$ cat src/rtl/gas_pump_pkg.sv
// Shared types and widths for the fuel dispense controller.
package gas_pump_pkg;

  localparam int LITER_W = 8;
  localparam int COST_W  = 16;
  localparam int TIMER_W = 16;

  typedef enum logic [2:0] {
    ST_IDLE,
    ST_ARMED,
    ST_DISPENSE,
    ST_PAUSE,
    ST_FINISH
  } state_t;

  typedef enum logic [1:0] {
    END_FULL    = 2'd0,
    END_HANGUP  = 2'd1,
    END_TIMEOUT = 2'd2,
    END_ZERO    = 2'd3
  } end_code_t;

  typedef struct packed {
    state_t     state;
    logic [7:0] pulse_cnt;
  } debug_t;

endpackage

$ cat src/rtl/flow_meter_counter.sv
// Counts meter pulses and emits a combinational tick on the pulse that
// completes a whole litre, wrapping the pulse count back to zero.
module flow_meter_counter #(
  parameter  int PULSES_PER_LITER = 10,
  localparam int CNT_W            = $clog2(PULSES_PER_LITER)
) (
  input  logic             clk,
  input  logic             reset_n,
  input  logic             en,
  input  logic             pulse,
  input  logic             clr,
  output logic             litre_tick,
  output logic [CNT_W-1:0] pulse_cnt
);

  assign litre_tick = en && pulse && (pulse_cnt == CNT_W'(PULSES_PER_LITER - 1));

  always_ff @(posedge clk or negedge reset_n) begin
    if (!reset_n) begin
      pulse_cnt <= '0;
    end else if (clr) begin
      pulse_cnt <= '0;
    end else if (en && pulse) begin
      pulse_cnt <= litre_tick ? '0 : pulse_cnt + CNT_W'(1);
    end
  end

endmodule

$ cat src/rtl/gas_dispense_ctrl.sv
// Runs one authorised fuel sale: waits for nozzle lift, drives pump/valve,
// meters litres, accumulates the charge and reports how the sale ended.
module gas_dispense_ctrl
  import gas_pump_pkg::*;
#(
  parameter int PULSES_PER_LITER = 10,
  parameter int TIMEOUT_CYCLES   = 1000,
  parameter int PAUSE_CYCLES     = 500
) (
  input  logic               clk,
  input  logic               reset_n,
  input  logic               auth_valid,
  input  logic [LITER_W-1:0] auth_liters,
  input  logic [7:0]         auth_price,
  output logic               auth_ready,
  input  logic               nozzle_lifted,
  input  logic               trigger,
  input  logic               flow_pulse,
  output logic               pump_en,
  output logic               valve_open,
  output logic [LITER_W-1:0] liters_dispensed,
  output logic [COST_W-1:0]  amount_charged,
  output logic               busy,
  output logic               dispense_done,
  output logic [1:0]         end_code,
  output debug_t             debug
);

  localparam int CNT_W = $clog2(PULSES_PER_LITER);

  state_t               state, state_next;
  end_code_t            end_reg, end_next;
  logic [LITER_W-1:0]   target, liters;
  logic [7:0]           price;
  logic [COST_W-1:0]    amount;
  logic [TIMER_W-1:0]   timer;
  logic [CNT_W-1:0]     pulse_cnt;
  logic                 accept, litre_tick, reach_target;

  assign accept       = (state == ST_IDLE) && auth_valid;
  assign reach_target = litre_tick && (({1'b0, liters} + 9'd1) == {1'b0, target});

  flow_meter_counter #(.PULSES_PER_LITER(PULSES_PER_LITER)) u_meter (
    .clk        (clk),
    .reset_n    (reset_n),
    .en         (state == ST_DISPENSE),
    .pulse      (flow_pulse),
    .clr        (accept),
    .litre_tick (litre_tick),
    .pulse_cnt  (pulse_cnt)
  );

  always_ff @(posedge clk or negedge reset_n) begin
    if (!reset_n) state <= ST_IDLE;
    else          state <= state_next;
  end

  // Same-cycle priority in DISPENSE: target reached, then hang-up, then release.
  always_comb begin
    state_next = state;
    end_next   = end_reg;
    case (state)
      ST_IDLE: begin
        if (auth_valid) begin
          if (auth_liters == '0) begin
            state_next = ST_FINISH;
            end_next   = END_ZERO;
          end else begin
            state_next = ST_ARMED;
            end_next   = END_FULL;
          end
        end
      end
      ST_ARMED: begin
        if (nozzle_lifted && trigger) begin
          state_next = ST_DISPENSE;
        end else if (timer == TIMER_W'(TIMEOUT_CYCLES - 1)) begin
          state_next = ST_FINISH;
          end_next   = END_TIMEOUT;
        end
      end
      ST_DISPENSE: begin
        if (reach_target) begin
          state_next = ST_FINISH;
          end_next   = END_FULL;
        end else if (!nozzle_lifted) begin
          state_next = ST_FINISH;
          end_next   = END_HANGUP;
        end else if (!trigger) begin
          state_next = ST_PAUSE;
        end
      end
      ST_PAUSE: begin
        if (!nozzle_lifted || (timer == TIMER_W'(PAUSE_CYCLES - 1))) begin
          state_next = ST_FINISH;
          end_next   = END_HANGUP;
        end else if (trigger) begin
          state_next = ST_DISPENSE;
        end
      end
      ST_FINISH: state_next = ST_IDLE;
      default:   state_next = ST_IDLE;
    endcase
  end

  always_comb begin
    auth_ready    = 1'b0;
    busy          = 1'b1;
    pump_en       = 1'b0;
    valve_open    = 1'b0;
    dispense_done = 1'b0;
    case (state)
      ST_IDLE: begin
        auth_ready = 1'b1;
        busy       = 1'b0;
      end
      ST_DISPENSE: begin
        pump_en    = 1'b1;
        valve_open = 1'b1;
      end
      ST_PAUSE:  pump_en       = 1'b1;
      ST_FINISH: dispense_done = 1'b1;
      default: ;
    endcase
  end

  // Timer restarts on every state change and idles at zero.
  always_ff @(posedge clk or negedge reset_n) begin
    if (!reset_n) begin
      target  <= '0;
      price   <= '0;
      liters  <= '0;
      amount  <= '0;
      timer   <= '0;
      end_reg <= END_FULL;
    end else begin
      end_reg <= end_next;
      if ((state_next != state) || (state == ST_IDLE)) timer <= '0;
      else                                             timer <= timer + TIMER_W'(1);
      if (accept) begin
        target <= auth_liters;
        price  <= auth_price;
        liters <= '0;
        amount <= '0;
      end else if (litre_tick) begin
        liters <= liters + LITER_W'(1);
        amount <= amount + COST_W'(price);
      end
    end
  end

  assign liters_dispensed = liters;
  assign amount_charged   = amount;
  assign end_code         = end_reg;
  assign debug.state      = state;
  assign debug.pulse_cnt  = 8'(pulse_cnt);

endmodule

$ cat config.mk
export PLATFORM = asap7
export DESIGN_NAME = gas_dispense_ctrl
export DESIGN_NICKNAME = d
export VERILOG_FILES = /design/src/rtl/gas_pump_pkg.sv /design/src/rtl/flow_meter_counter.sv /design/src/rtl/gas_dispense_ctrl.sv
export SDC_FILE = /design/constraint.sdc
export NUM_CORES = 1
export LEC_CHECK = 0
export ABC_AREA = 1
export BUFFER_PORTS_ARGS = -buffer_cell BUFx2_ASAP7_75t_R
export CAP_MARGIN = 30
export CELL_PAD_IN_SITES_DETAIL_PLACEMENT = 1
export CELL_PAD_IN_SITES_GLOBAL_PLACEMENT = 1
export CORE_MARGIN = 1
export CORE_UTILIZATION = 40
export CORNER = TC
export DETAILED_ROUTE_END_ITERATION = 6
export PLACE_DENSITY = 0.82
export SYNTH_ARGS = -nofsm -noshare
export SYNTH_HDL_FRONTEND = slang
export SYNTH_SLANG_ARGS = --single-unit
export TNS_END_PERCENT = 50
$ cat constraint.sdc
# times in ps, capacitances in fF
create_clock -name clk -period 395 [get_ports clk]
set_input_delay 39.5 -clock clk [delete_from_list [all_inputs] [get_ports clk]]
set_output_delay 39.5 -clock clk [all_outputs]
set_load 1 [all_outputs]
* Word-level counts from Yosys, hierarchy flattened
Cells that the tools add are included.
** Cells by class
- Add/sub/neg operators :: 5
- Reductions and logical operators :: 15
- Equality and inequality tests :: 14
- Mux-type cells :: 31
** Operators with widths (count)
- 16-bit 2-to-1 mux :: 3
- 3-bit 2-to-1 mux :: 9
- 16-bit by 1-bit adder with 16-bit output, second input constant :: 1
- 16-bit by 8-bit adder with 16-bit output :: 1
- 16-bit by 10-bit == test with 1-bit output, second input constant :: 1
- 16-bit by 9-bit == test with 1-bit output, second input constant :: 1
- 8-bit 2-to-1 mux :: 2
- 2-bit 2-to-1 mux :: 7
- 4-bit 2-to-1 mux :: 3
- 3-bit case mux with 4 select lines :: 1
- 8-bit by 1-bit adder with 9-bit output, second input constant :: 1
- 9-bit by 8-bit == test with 1-bit output :: 1
- 8-bit by 1-bit adder with 8-bit output, second input constant :: 1
- 8-bit logical NOT :: 1
- 2-bit inequality test, second input constant :: 4
- 2-bit case mux with 4 select lines :: 1
- 3-bit by 2-bit == test with 1-bit output, second input constant :: 2
- 6-bit AND reduction :: 1
- 1-bit logical AND :: 5
- 1-bit 2-to-1 mux :: 5
- 4-bit by 1-bit adder with 4-bit output, second input constant :: 1
- 4-bit == test, second input constant :: 1
- 2-bit nonzero test :: 2
- 4-bit nonzero test :: 1
- other kinds (8) :: 9
** Word-level totals
- Output and inout bits :: 42
- Register bits :: 65

* Logic depth before layout (Yosys ltp)
Gate-level depths: netlist (run 1).
- Word-level depth :: 9
- Mapped depth :: 14
- Gate-level depth less buffers :: 12

* Modules after synthesis
A second synthesis (run 1) with hierarchy kept.
** Second synthesis, totals
- Cells, all modules :: 443
- Area, all modules :: 63.029 um2
** Modules (own cells, without submodules)
- gas_dispense_ctrl :: area each 58.582 um2, cells an instance 410, instances 1, sequential area each 23.124 um2
- flow_meter_counter :: area each 4.447 um2, cells an instance 33, instances 1, sequential area each 1.516 um2

* Worst setup path before layout (run 1)
No wires, ideal clock.
- Path kind :: reg-to-reg
- Start point :: register liters[2] (netlist: liters_dispensed[2])
- End point :: register timer[10]
- Slack :: 23.2 ps
- Arrival time :: 348.8 ps
- Cell stages (with the launch flop) :: 13
- Data required time :: 371.9 ps
- Library setup time :: 23.1 ps
- Cell sequence :: DFFASRHQNx1 -> NOR2x1 -> NAND2x2 -> NOR2x2 -> XOR2x1 -> XOR2x2 -> INVx2 -> NAND2x2 -> OAI21x1 -> AOI21x1 -> NAND2x2 -> BUFx12f -> NOR3x2
** On the way
- Word-level cells in the longest chain between the ends :: 8
** Ends and longest elaborated chain
- start: declaration :: line gas_dispense_ctrl.sv:33 : logic [LITER_W-1:0] target, liters;
- start signal: assignment :: line gas_dispense_ctrl.sv:146 : liters <= liters + LITER_W'(1);
- 8-bit by 1-bit adder with 9-bit output :: line gas_dispense_ctrl.sv:41 : assign reach_target = litre_tick && (({1'b0, liters} + 9'd1) == {1'b0, target});
- 9-bit by 8-bit == test with 1-bit output :: line gas_dispense_ctrl.sv:41
- 1-bit logical AND :: line gas_dispense_ctrl.sv:41
- 3-bit 2-to-1 mux :: line gas_dispense_ctrl.sv:83 : if (reach_target) begin
- 3-bit case mux with 4 select lines :: line gas_dispense_ctrl.sv:62 : case (state)
- 3-bit inequality test :: line gas_dispense_ctrl.sv:138 : if ((state_next != state) || (state == ST_IDLE)) timer <= '0;
- 1-bit logical OR :: line gas_dispense_ctrl.sv:138
- 16-bit 2-to-1 mux :: line gas_dispense_ctrl.sv:138
- end signal: assignment :: line gas_dispense_ctrl.sv:139 : else timer <= timer + TIMER_W'(1);
- end: declaration :: line gas_dispense_ctrl.sv:36 : logic [TIMER_W-1:0] timer;
No other way between the ends.
A chain may end at the register's enable or synchronous reset.

* Worst setup path after layout (run 1)
- Start point :: register liters[4] (netlist: liters_dispensed[4])
- End point :: register timer[4]
The elaborated chain is that of the path after synthesis.

==> flow_metrics.env, run 1 <==
export IMPL_status="complete, no violations"
export IMPL_grt_max_degree=38
export IMPL_avgSynthCellArea_um2=0.1410
export IMPL_post_dp_cell_area_um2=72.62
export IMPL_syn_cell_area_um2=63.72
export IMPL_report_final_slew_viol_count=0
export IMPL_grt_pass1_wl_um=2117
export IMPL_htreeDepth=3
export IMPL_clockBufferDepth=2
export IMPL_via_count=4334
export IMPL_yosysUniqueCellTypes=35
export IMPL_synth_top_area_share_pct=38.67
export IMPL_cts_buffers=9
export IMPL_cp_data_arrival_time_ps=420
export IMPL_ys_top_cells_by_count="78 x INVx1, 65 x DFFASRHQNx1, 36 x NAND2x1, 36 x NOR2x1, 30 x AO21x1"
export IMPL_ys_ff_latch=65
export IMPL_finalClockSkew_ps=4.264
export IMPL_die_area_um2=213.7
export IMPL_gp_congestion=0.5580
export IMPL_die_w_um=14.62
export IMPL_tightest_slew_ps=172.8
export IMPL_p_per_area_mw_per_mm2=10150
export IMPL_yosys_top_cells_area="DFFASRHQNx1 39%, INVx1 5.4%, XOR2x2 5.3%"
export IMPL_routed_wl_um=1320
export IMPL_core_um2=156.3
export IMPL_path_clk_slew_ps=23
export IMPL_grt_pass1_vias=4382
export IMPL_cp_max_fo=16
export IMPL_setup_violations_final=0
export IMPL_grt_usage_pct=7.839
export IMPL_finalCritPeriodShare_pct=95.04
export IMPL_p_leak_nw=52.50
export IMPL_synth_largest_area_cell="DFFASRHQNx1"
export IMPL_yosys_warnings=1
export IMPL_wl_per_cell_um=1.921
export IMPL_startpoint_type="register"
export IMPL_vias_per_cell=6.309
export IMPL_first_iter_violations=130
export IMPL_max_freq_mhz=2664
export IMPL_layout_drive_gt1_share_pct=28.57
export IMPL_overflow=0
export IMPL_io_pins=64
export IMPL_design_area_um2=74.82
export IMPL_max_vdd_ir_drop_v=0.004551
export IMPL_drc=0
export IMPL_min_path_type="in2reg"
export IMPL_nFillCells=1060
export IMPL_min_from="auth_price[4]"
export IMPL_cts_sinks=65
export IMPL_setup_tns_ps=0
export IMPL_power_uw=759.3
export IMPL_nets=614
export IMPL_crit_start="liters_dispensed[4]"
export IMPL_cts_root_buf="BUFx4"
export IMPL_clk_latency_ps=64
export IMPL_rows=46
export IMPL_min_period_ps=375.4
export IMPL_required_ps=440
export IMPL_die_y_um=14.62
export IMPL_start_util_pct=40.77
export IMPL_io_buffers=59
export IMPL_area_growth_pct=17.44
export IMPL_hold_viol=0
export IMPL_place_hpwl_um=1020
export IMPL_drv_cap=0
export IMPL_tritoncts="done"
export IMPL_synthArstFlopShare_pct=100.0
export IMPL_relSlewSlack_pct=46.00
export IMPL_synth_main_ff_cell="DFFASRHQNx1"
export IMPL_synth_cells=452
export IMPL_crit_type="reg2reg"
export IMPL_antenna_cells=0
export IMPL_first_pass_iters=3
export IMPL_rr_startpoint="liters_dispensed[4]"
export IMPL_ant_nets=0
export IMPL_crit_path_end_kind="register"
export IMPL_yosysMostFrequentCell="INVx1"
export IMPL_ys_seq_area_share_pct=38.67
export IMPL_rsz0062_at_grt="false"
==> area by class of cell <==
type                    instances  area [µm²]  area share [%]
repair buffers                 79       6.051           8.087
well taps                      92       2.683           3.585
clock inverters                 6      0.4957          0.6625
inverters                      80       3.528           4.716
tie cells                      69       3.018           4.034
multi-input cells             286       33.29           44.49
clock buffers                  10       1.123           1.500
flip-flops and latches         65       24.64           32.93
==> report_power, final <==
part           internal [mW]  switching [mW]
registers              0.182          0.0361
logic                  0.148           0.256
clock network         0.0582          0.0786
total                  0.389           0.370
==> sequential cells by signal, indices dropped and copies added (netlist names) <==
signal             cells
price                  8
end_code               2
amount_charged        16
timer                 16
u_meter.pulse_cnt      4
liters_dispensed       8
state                  3
target                 8
==> path summary, 6_finish.rpt <==
kind                            slack (ps)             endpoint  cells past startpoint
worst max-delay path                    20             timer[4]                     12
worst min-delay path                     7             price[4]                      3
worst max register to register          20             timer[4]                     12
worst min register to register          55    amount_charged[2]                      1
max in group asynchronous              255  liters_dispensed[0]                      3
min in group asynchronous               11    amount_charged[7]                      2
==> per-stage QoR <==
| step | instances | setup slack [ps] | hold WS [ps] | util, % |
|---|---|---|---|---|
| after floorplan | 519 | 23.16 | 18.34 | - |
| after global routing | 687 | 2.649 | 1.443 | 47.88 |
| after detailed placement | 663 | 17.16 | 56.57 | 46.47 |
| final | 687 | 19.58 | 7.435 | 47.88 |
| after CTS | 686 | 18.52 | 0.5230 | 47.84 |
| after global placement | 663 | 24.54 | 55.92 | 46.47 |
==> cells by family after synthesis <==
| family | after synthesis | synth area share, % |
|---|---|---|
| other | 2 | 0.1373 |
| xor gates and xnor gates | 29 | 7.323 |
| and+or+nand+nor | 161 | 28.19 |
| adders and majority gates | 3 | 0.8467 |
| AOI/OAI and AO/OA | 93 | 15.88 |
| buffers and inverters | 99 | 8.947 |
| DFF | 65 | 38.67 |
==> critical path: stages, from the launching register on <==
cell and delay (ps):
DFFASRHQNx1 76, NOR2x1 31, NAND2x1 23, NOR2x2 21
XOR2x1 31, XOR2x2 42, INVx2 10, NAND2x2 14
OAI21x1 12, AOI21x1 22, NAND2x2 12, BUFx6f 33
NOR3x1 20
==> cell usage in the layout, fill, tap and decap left out, types with 7 or more instances in the layout <==
master / instances
AND2x2: 16
AND3x1: 28
AO21x1: 30
AO22x1: 9
AO32x1: 7
AOI21x1: 16
BUFx2: 67
BUFx3: 10
BUFx4: 9
DFFASRHQNx1: 65
INVx1: 78
NAND2x1: 36
NAND3x1: 9
NOR2x1: 36
NOR3x1: 10
NOR3x2: 10
OAI21x1: 18
TIEHIx1: 65
XNOR2x2: 7
XOR2x2: 21
==> layer usage <==
layer	global-route usage (%)	wire length [µm]	up-vias
M2	16.87	492	2429
M7	0	0	-
M4	2.084	114	44
M5	2.948	51	0
M1	-	-	1647
M3	16.28	662	214
M6	0	0	0
==> repair_timing <==
item / in CTS / in global routing
hold buffers: 7 / 1
setup buffers: 0 / 0
resized for setup: 0 / 0
hold endpoints to repair: 7 / 4
(Power assumes the default switching activity.)
==> inputs of run 2 (changes only) <==
- BUFFER_PORTS_ARGS: -buffer_cell BUFx2_ASAP7_75t_R -> not set
- DONT_BUFFER_PORTS: not set -> 1
- PLACE_DENSITY: 0.82 -> 0.77
==> run 2 against run 1 <==
  * Largest cell class unchanged
  * Non-clock buffer count decreased by 30
  * Global-route usage increased by 0.21 points
  * Utilization decreased by 1.3 points
  * Routed wire length increased by 2.3%
  * First-iteration DRC count decreased by 27%
  * Worst hold slack got worse by 4.6 ps
  * Die area unchanged
  * Sequential power about the same
  * Via count decreased by 1.9%
  * Largest power group unchanged
  * Critical endpoint unchanged
  * Critical path depth unchanged
  * Combinational power increased by 1%
  * Register-to-register slack about the same
==> flow_metrics.env, run 2 (synthesis results as in run 1) <==
export IMPL_hold_viol=0
export IMPL_max_vdd_ir_drop_v=0.004907
export IMPL_routed_wl_um=1351
export IMPL_final_core_utilization_pct=46.62
export IMPL_crit_chain="NOR2x1 > NAND2x1 > NOR2x2 > XOR2x1 > XOR2x2 > INVx2 > NAND2x2 > OAI21x1 > AOI21x1 > NAND2x2 > BUFx6f > NOR3x1"
export IMPL_startpoint_type="register"
export IMPL_crit_family="simple AND/OR/NAND/NOR gates"
export IMPL_p_clk_share_pct=18.9
export IMPL_layout_commonest_cell="INVx1"
export IMPL_seqPwrFrac_pct=28.1
export IMPL_cts_sinks=65
export IMPL_grt_pass1_vias=4215
export IMPL_area_growth_pct=14.35
export IMPL_slowest_stage="DFFASRHQNx1"
export IMPL_io_buffers=0
export IMPL_crit_path_frequent_cell="NAND2x2"
export IMPL_cp_data_arrival_time_ps=422
export IMPL_finalCritPeriodShare_pct=95.14
export IMPL_start_util_pct=40.77
export IMPL_min_path_type="in2reg"
export IMPL_layout_drive_gt1_share_pct=24.78
export IMPL_grtUsagem2_pct=16.42
export IMPL_finalClockSkew_ps=4.470
export IMPL_ant_nets=0
export IMPL_hold_end="state[0]"
export IMPL_wl_per_cell_um=2.056
export IMPL_grtUsagem3_pct=16.41
export IMPL_post_dp_cell_area_um2=68.23
export IMPL_p_sw_uw=374.8
export IMPL_power_uw=774.1
export IMPL_cts_buffers=9
export IMPL_die_w_um=14.62
export IMPL_final_cell_mix="78 x INVx1, 65 x DFFASRHQNx1, 65 x TIEHIx1, 37 x BUFx2"
export IMPL_swShare_pct=48.41
export IMPL_overflow=0
export IMPL_p_leak_nw=49.13
export IMPL_clockBufferDepth=2
export IMPL_status="complete, no violations"
export IMPL_use_m4_pct=3.760
export IMPL_route_layer_m2_wl_um=492
export IMPL_cp_max_fo=16
export IMPL_rr_startpoint="liters_dispensed[4]"
export IMPL_max_freq_mhz=2661
export IMPL_grt_max_degree=63
export IMPL_drv_cap=0
export IMPL_crit_type="reg2reg"
export IMPL_tightest_slew_ps=116.0
export IMPL_fin_cells=657
export IMPL_wl_m4_um=142
export IMPL_first_pass_iters=3
export IMPL_drc=0
export IMPL_htreeDepth=3
export IMPL_rsz0062_at_grt="false"
export IMPL_min_period_ps=375.8
export IMPL_top_usage_layer="M2"
export IMPL_core_um2=156.3
export IMPL_vias_per_cell=6.473
export IMPL_design_area_um2=72.86
export IMPL_postCtsSetupBuffers=0
export IMPL_antenna_cells=0
export IMPL_place_hpwl_um=1005
export IMPL_dp_cells=603
export IMPL_setup_tns_ps=0
export IMPL_hold_slack_ps=2.874
export IMPL_io_pins=64
export IMPL_pre_cts_ws_ps=20.15
export IMPL_die_area_um2=213.7
export IMPL_p_comb_share_pct=52.9
export IMPL_via_count=4253
export IMPL_dr_wl_m3_um=661
export IMPL_ff2ff_setup_slack_ps=19
export IMPL_cts_root_buf="BUFx4"
export IMPL_first_iter_violations=95
export IMPL_tritoncts="done"
export IMPL_p_int_uw=399.3
export IMPL_path_clk_slew_ps=25
export IMPL_setup_violations_final=0
export IMPL_grt_pass1_wl_um=2142
export IMPL_gp_congestion=0.5620
export IMPL_fin_ws_ps=19.18
export IMPL_die_y_um=14.62
export IMPL_ff2ff_path_depth=12
export IMPL_crit_path_end_kind="register"
export IMPL_clk_latency_ps=65
export IMPL_relSlewSlack_pct=63.74
export IMPL_p_per_area_mw_per_mm2=10620
export IMPL_crit_buf_inv=2
export IMPL_grt_usage_pct=8.049
export IMPL_nets=584
export IMPL_worst_r2r_endpoint="timer[4]"
export IMPL_required_ps=441
export IMPL_min_from="nozzle_lifted"
export IMPL_hold_depth=4
export IMPL_rows=46
export IMPL_cp_slowest_stage_delay_ps=77
export IMPL_postCtsHoldBufs=37
export IMPL_report_final_slew_viol_count=0
[run 2: cell count changes in the layout (fill, tap and decap cells not counted)]
cell   change
BUFx3      -1
INVx6      +1
BUFx2     -30
INVx5      +1
INVx4      -3
BUFx8      +2
[run 2: power groups by stage]
stage	combinational, mW	sequential, mW	clock, mW
after CTS	0.411	0.218	0.148
after detailed placement	0.382	0.223	0
after floorplan	0.364	0.218	0
final	0.410	0.218	0.146
after global routing	0.430	0.220	0.155
after global placement	0.378	0.221	0
[run 2: worst max path at each step]
| stage | start | end | slack, ps | depth (start not counted) |
|---|---|---|---|---|
| after floorplan | liters_dispensed[2] | timer[10] | 23 | 12 |
| after global placement | liters_dispensed[4] | timer[11] | 27 | 12 |
| after detailed placement | liters_dispensed[4] | timer[0] | 20 | 12 |
| after CTS | liters_dispensed[4] | timer[0] | 19 | 12 |
| after global routing | liters_dispensed[4] | timer[4] | 2 | 12 |
| final | liters_dispensed[4] | timer[4] | 19 | 12 |
[run 2: final cells by class]
| type | instances | area, µm² |
|---|---|---|
| tie | 69 | 3.018 |
| fill | 1043 | 83.41 |
| tap | 92 | 2.683 |
| multi-input combinational | 286 | 33.29 |
| inverter | 80 | 3.528 |
| timing repair buffer | 49 | 3.951 |
| sequential | 65 | 24.64 |
| clock buffer | 11 | 1.298 |
| clock inverter | 5 | 0.4520 |
[run 2: worst reg2reg max path, stage delays in order, from the launching register on]
cell and delay, ps:
DFFASRHQNx1 77, NOR2x1 31, NAND2x1 23, NOR2x2 22
XOR2x1 32, XOR2x2 41, INVx2 10, NAND2x2 14
OAI21x1 12, AOI21x1 21, NAND2x2 12, BUFx6f 35
NOR3x1 27
[run 2: routing by layer]
layer	share of wire, %	vias to the layer above
M1	-	1589
M2	36	2417
M3	49	197
M4	11	50
M5	4.1	0
M6	0	0
M7	0	-
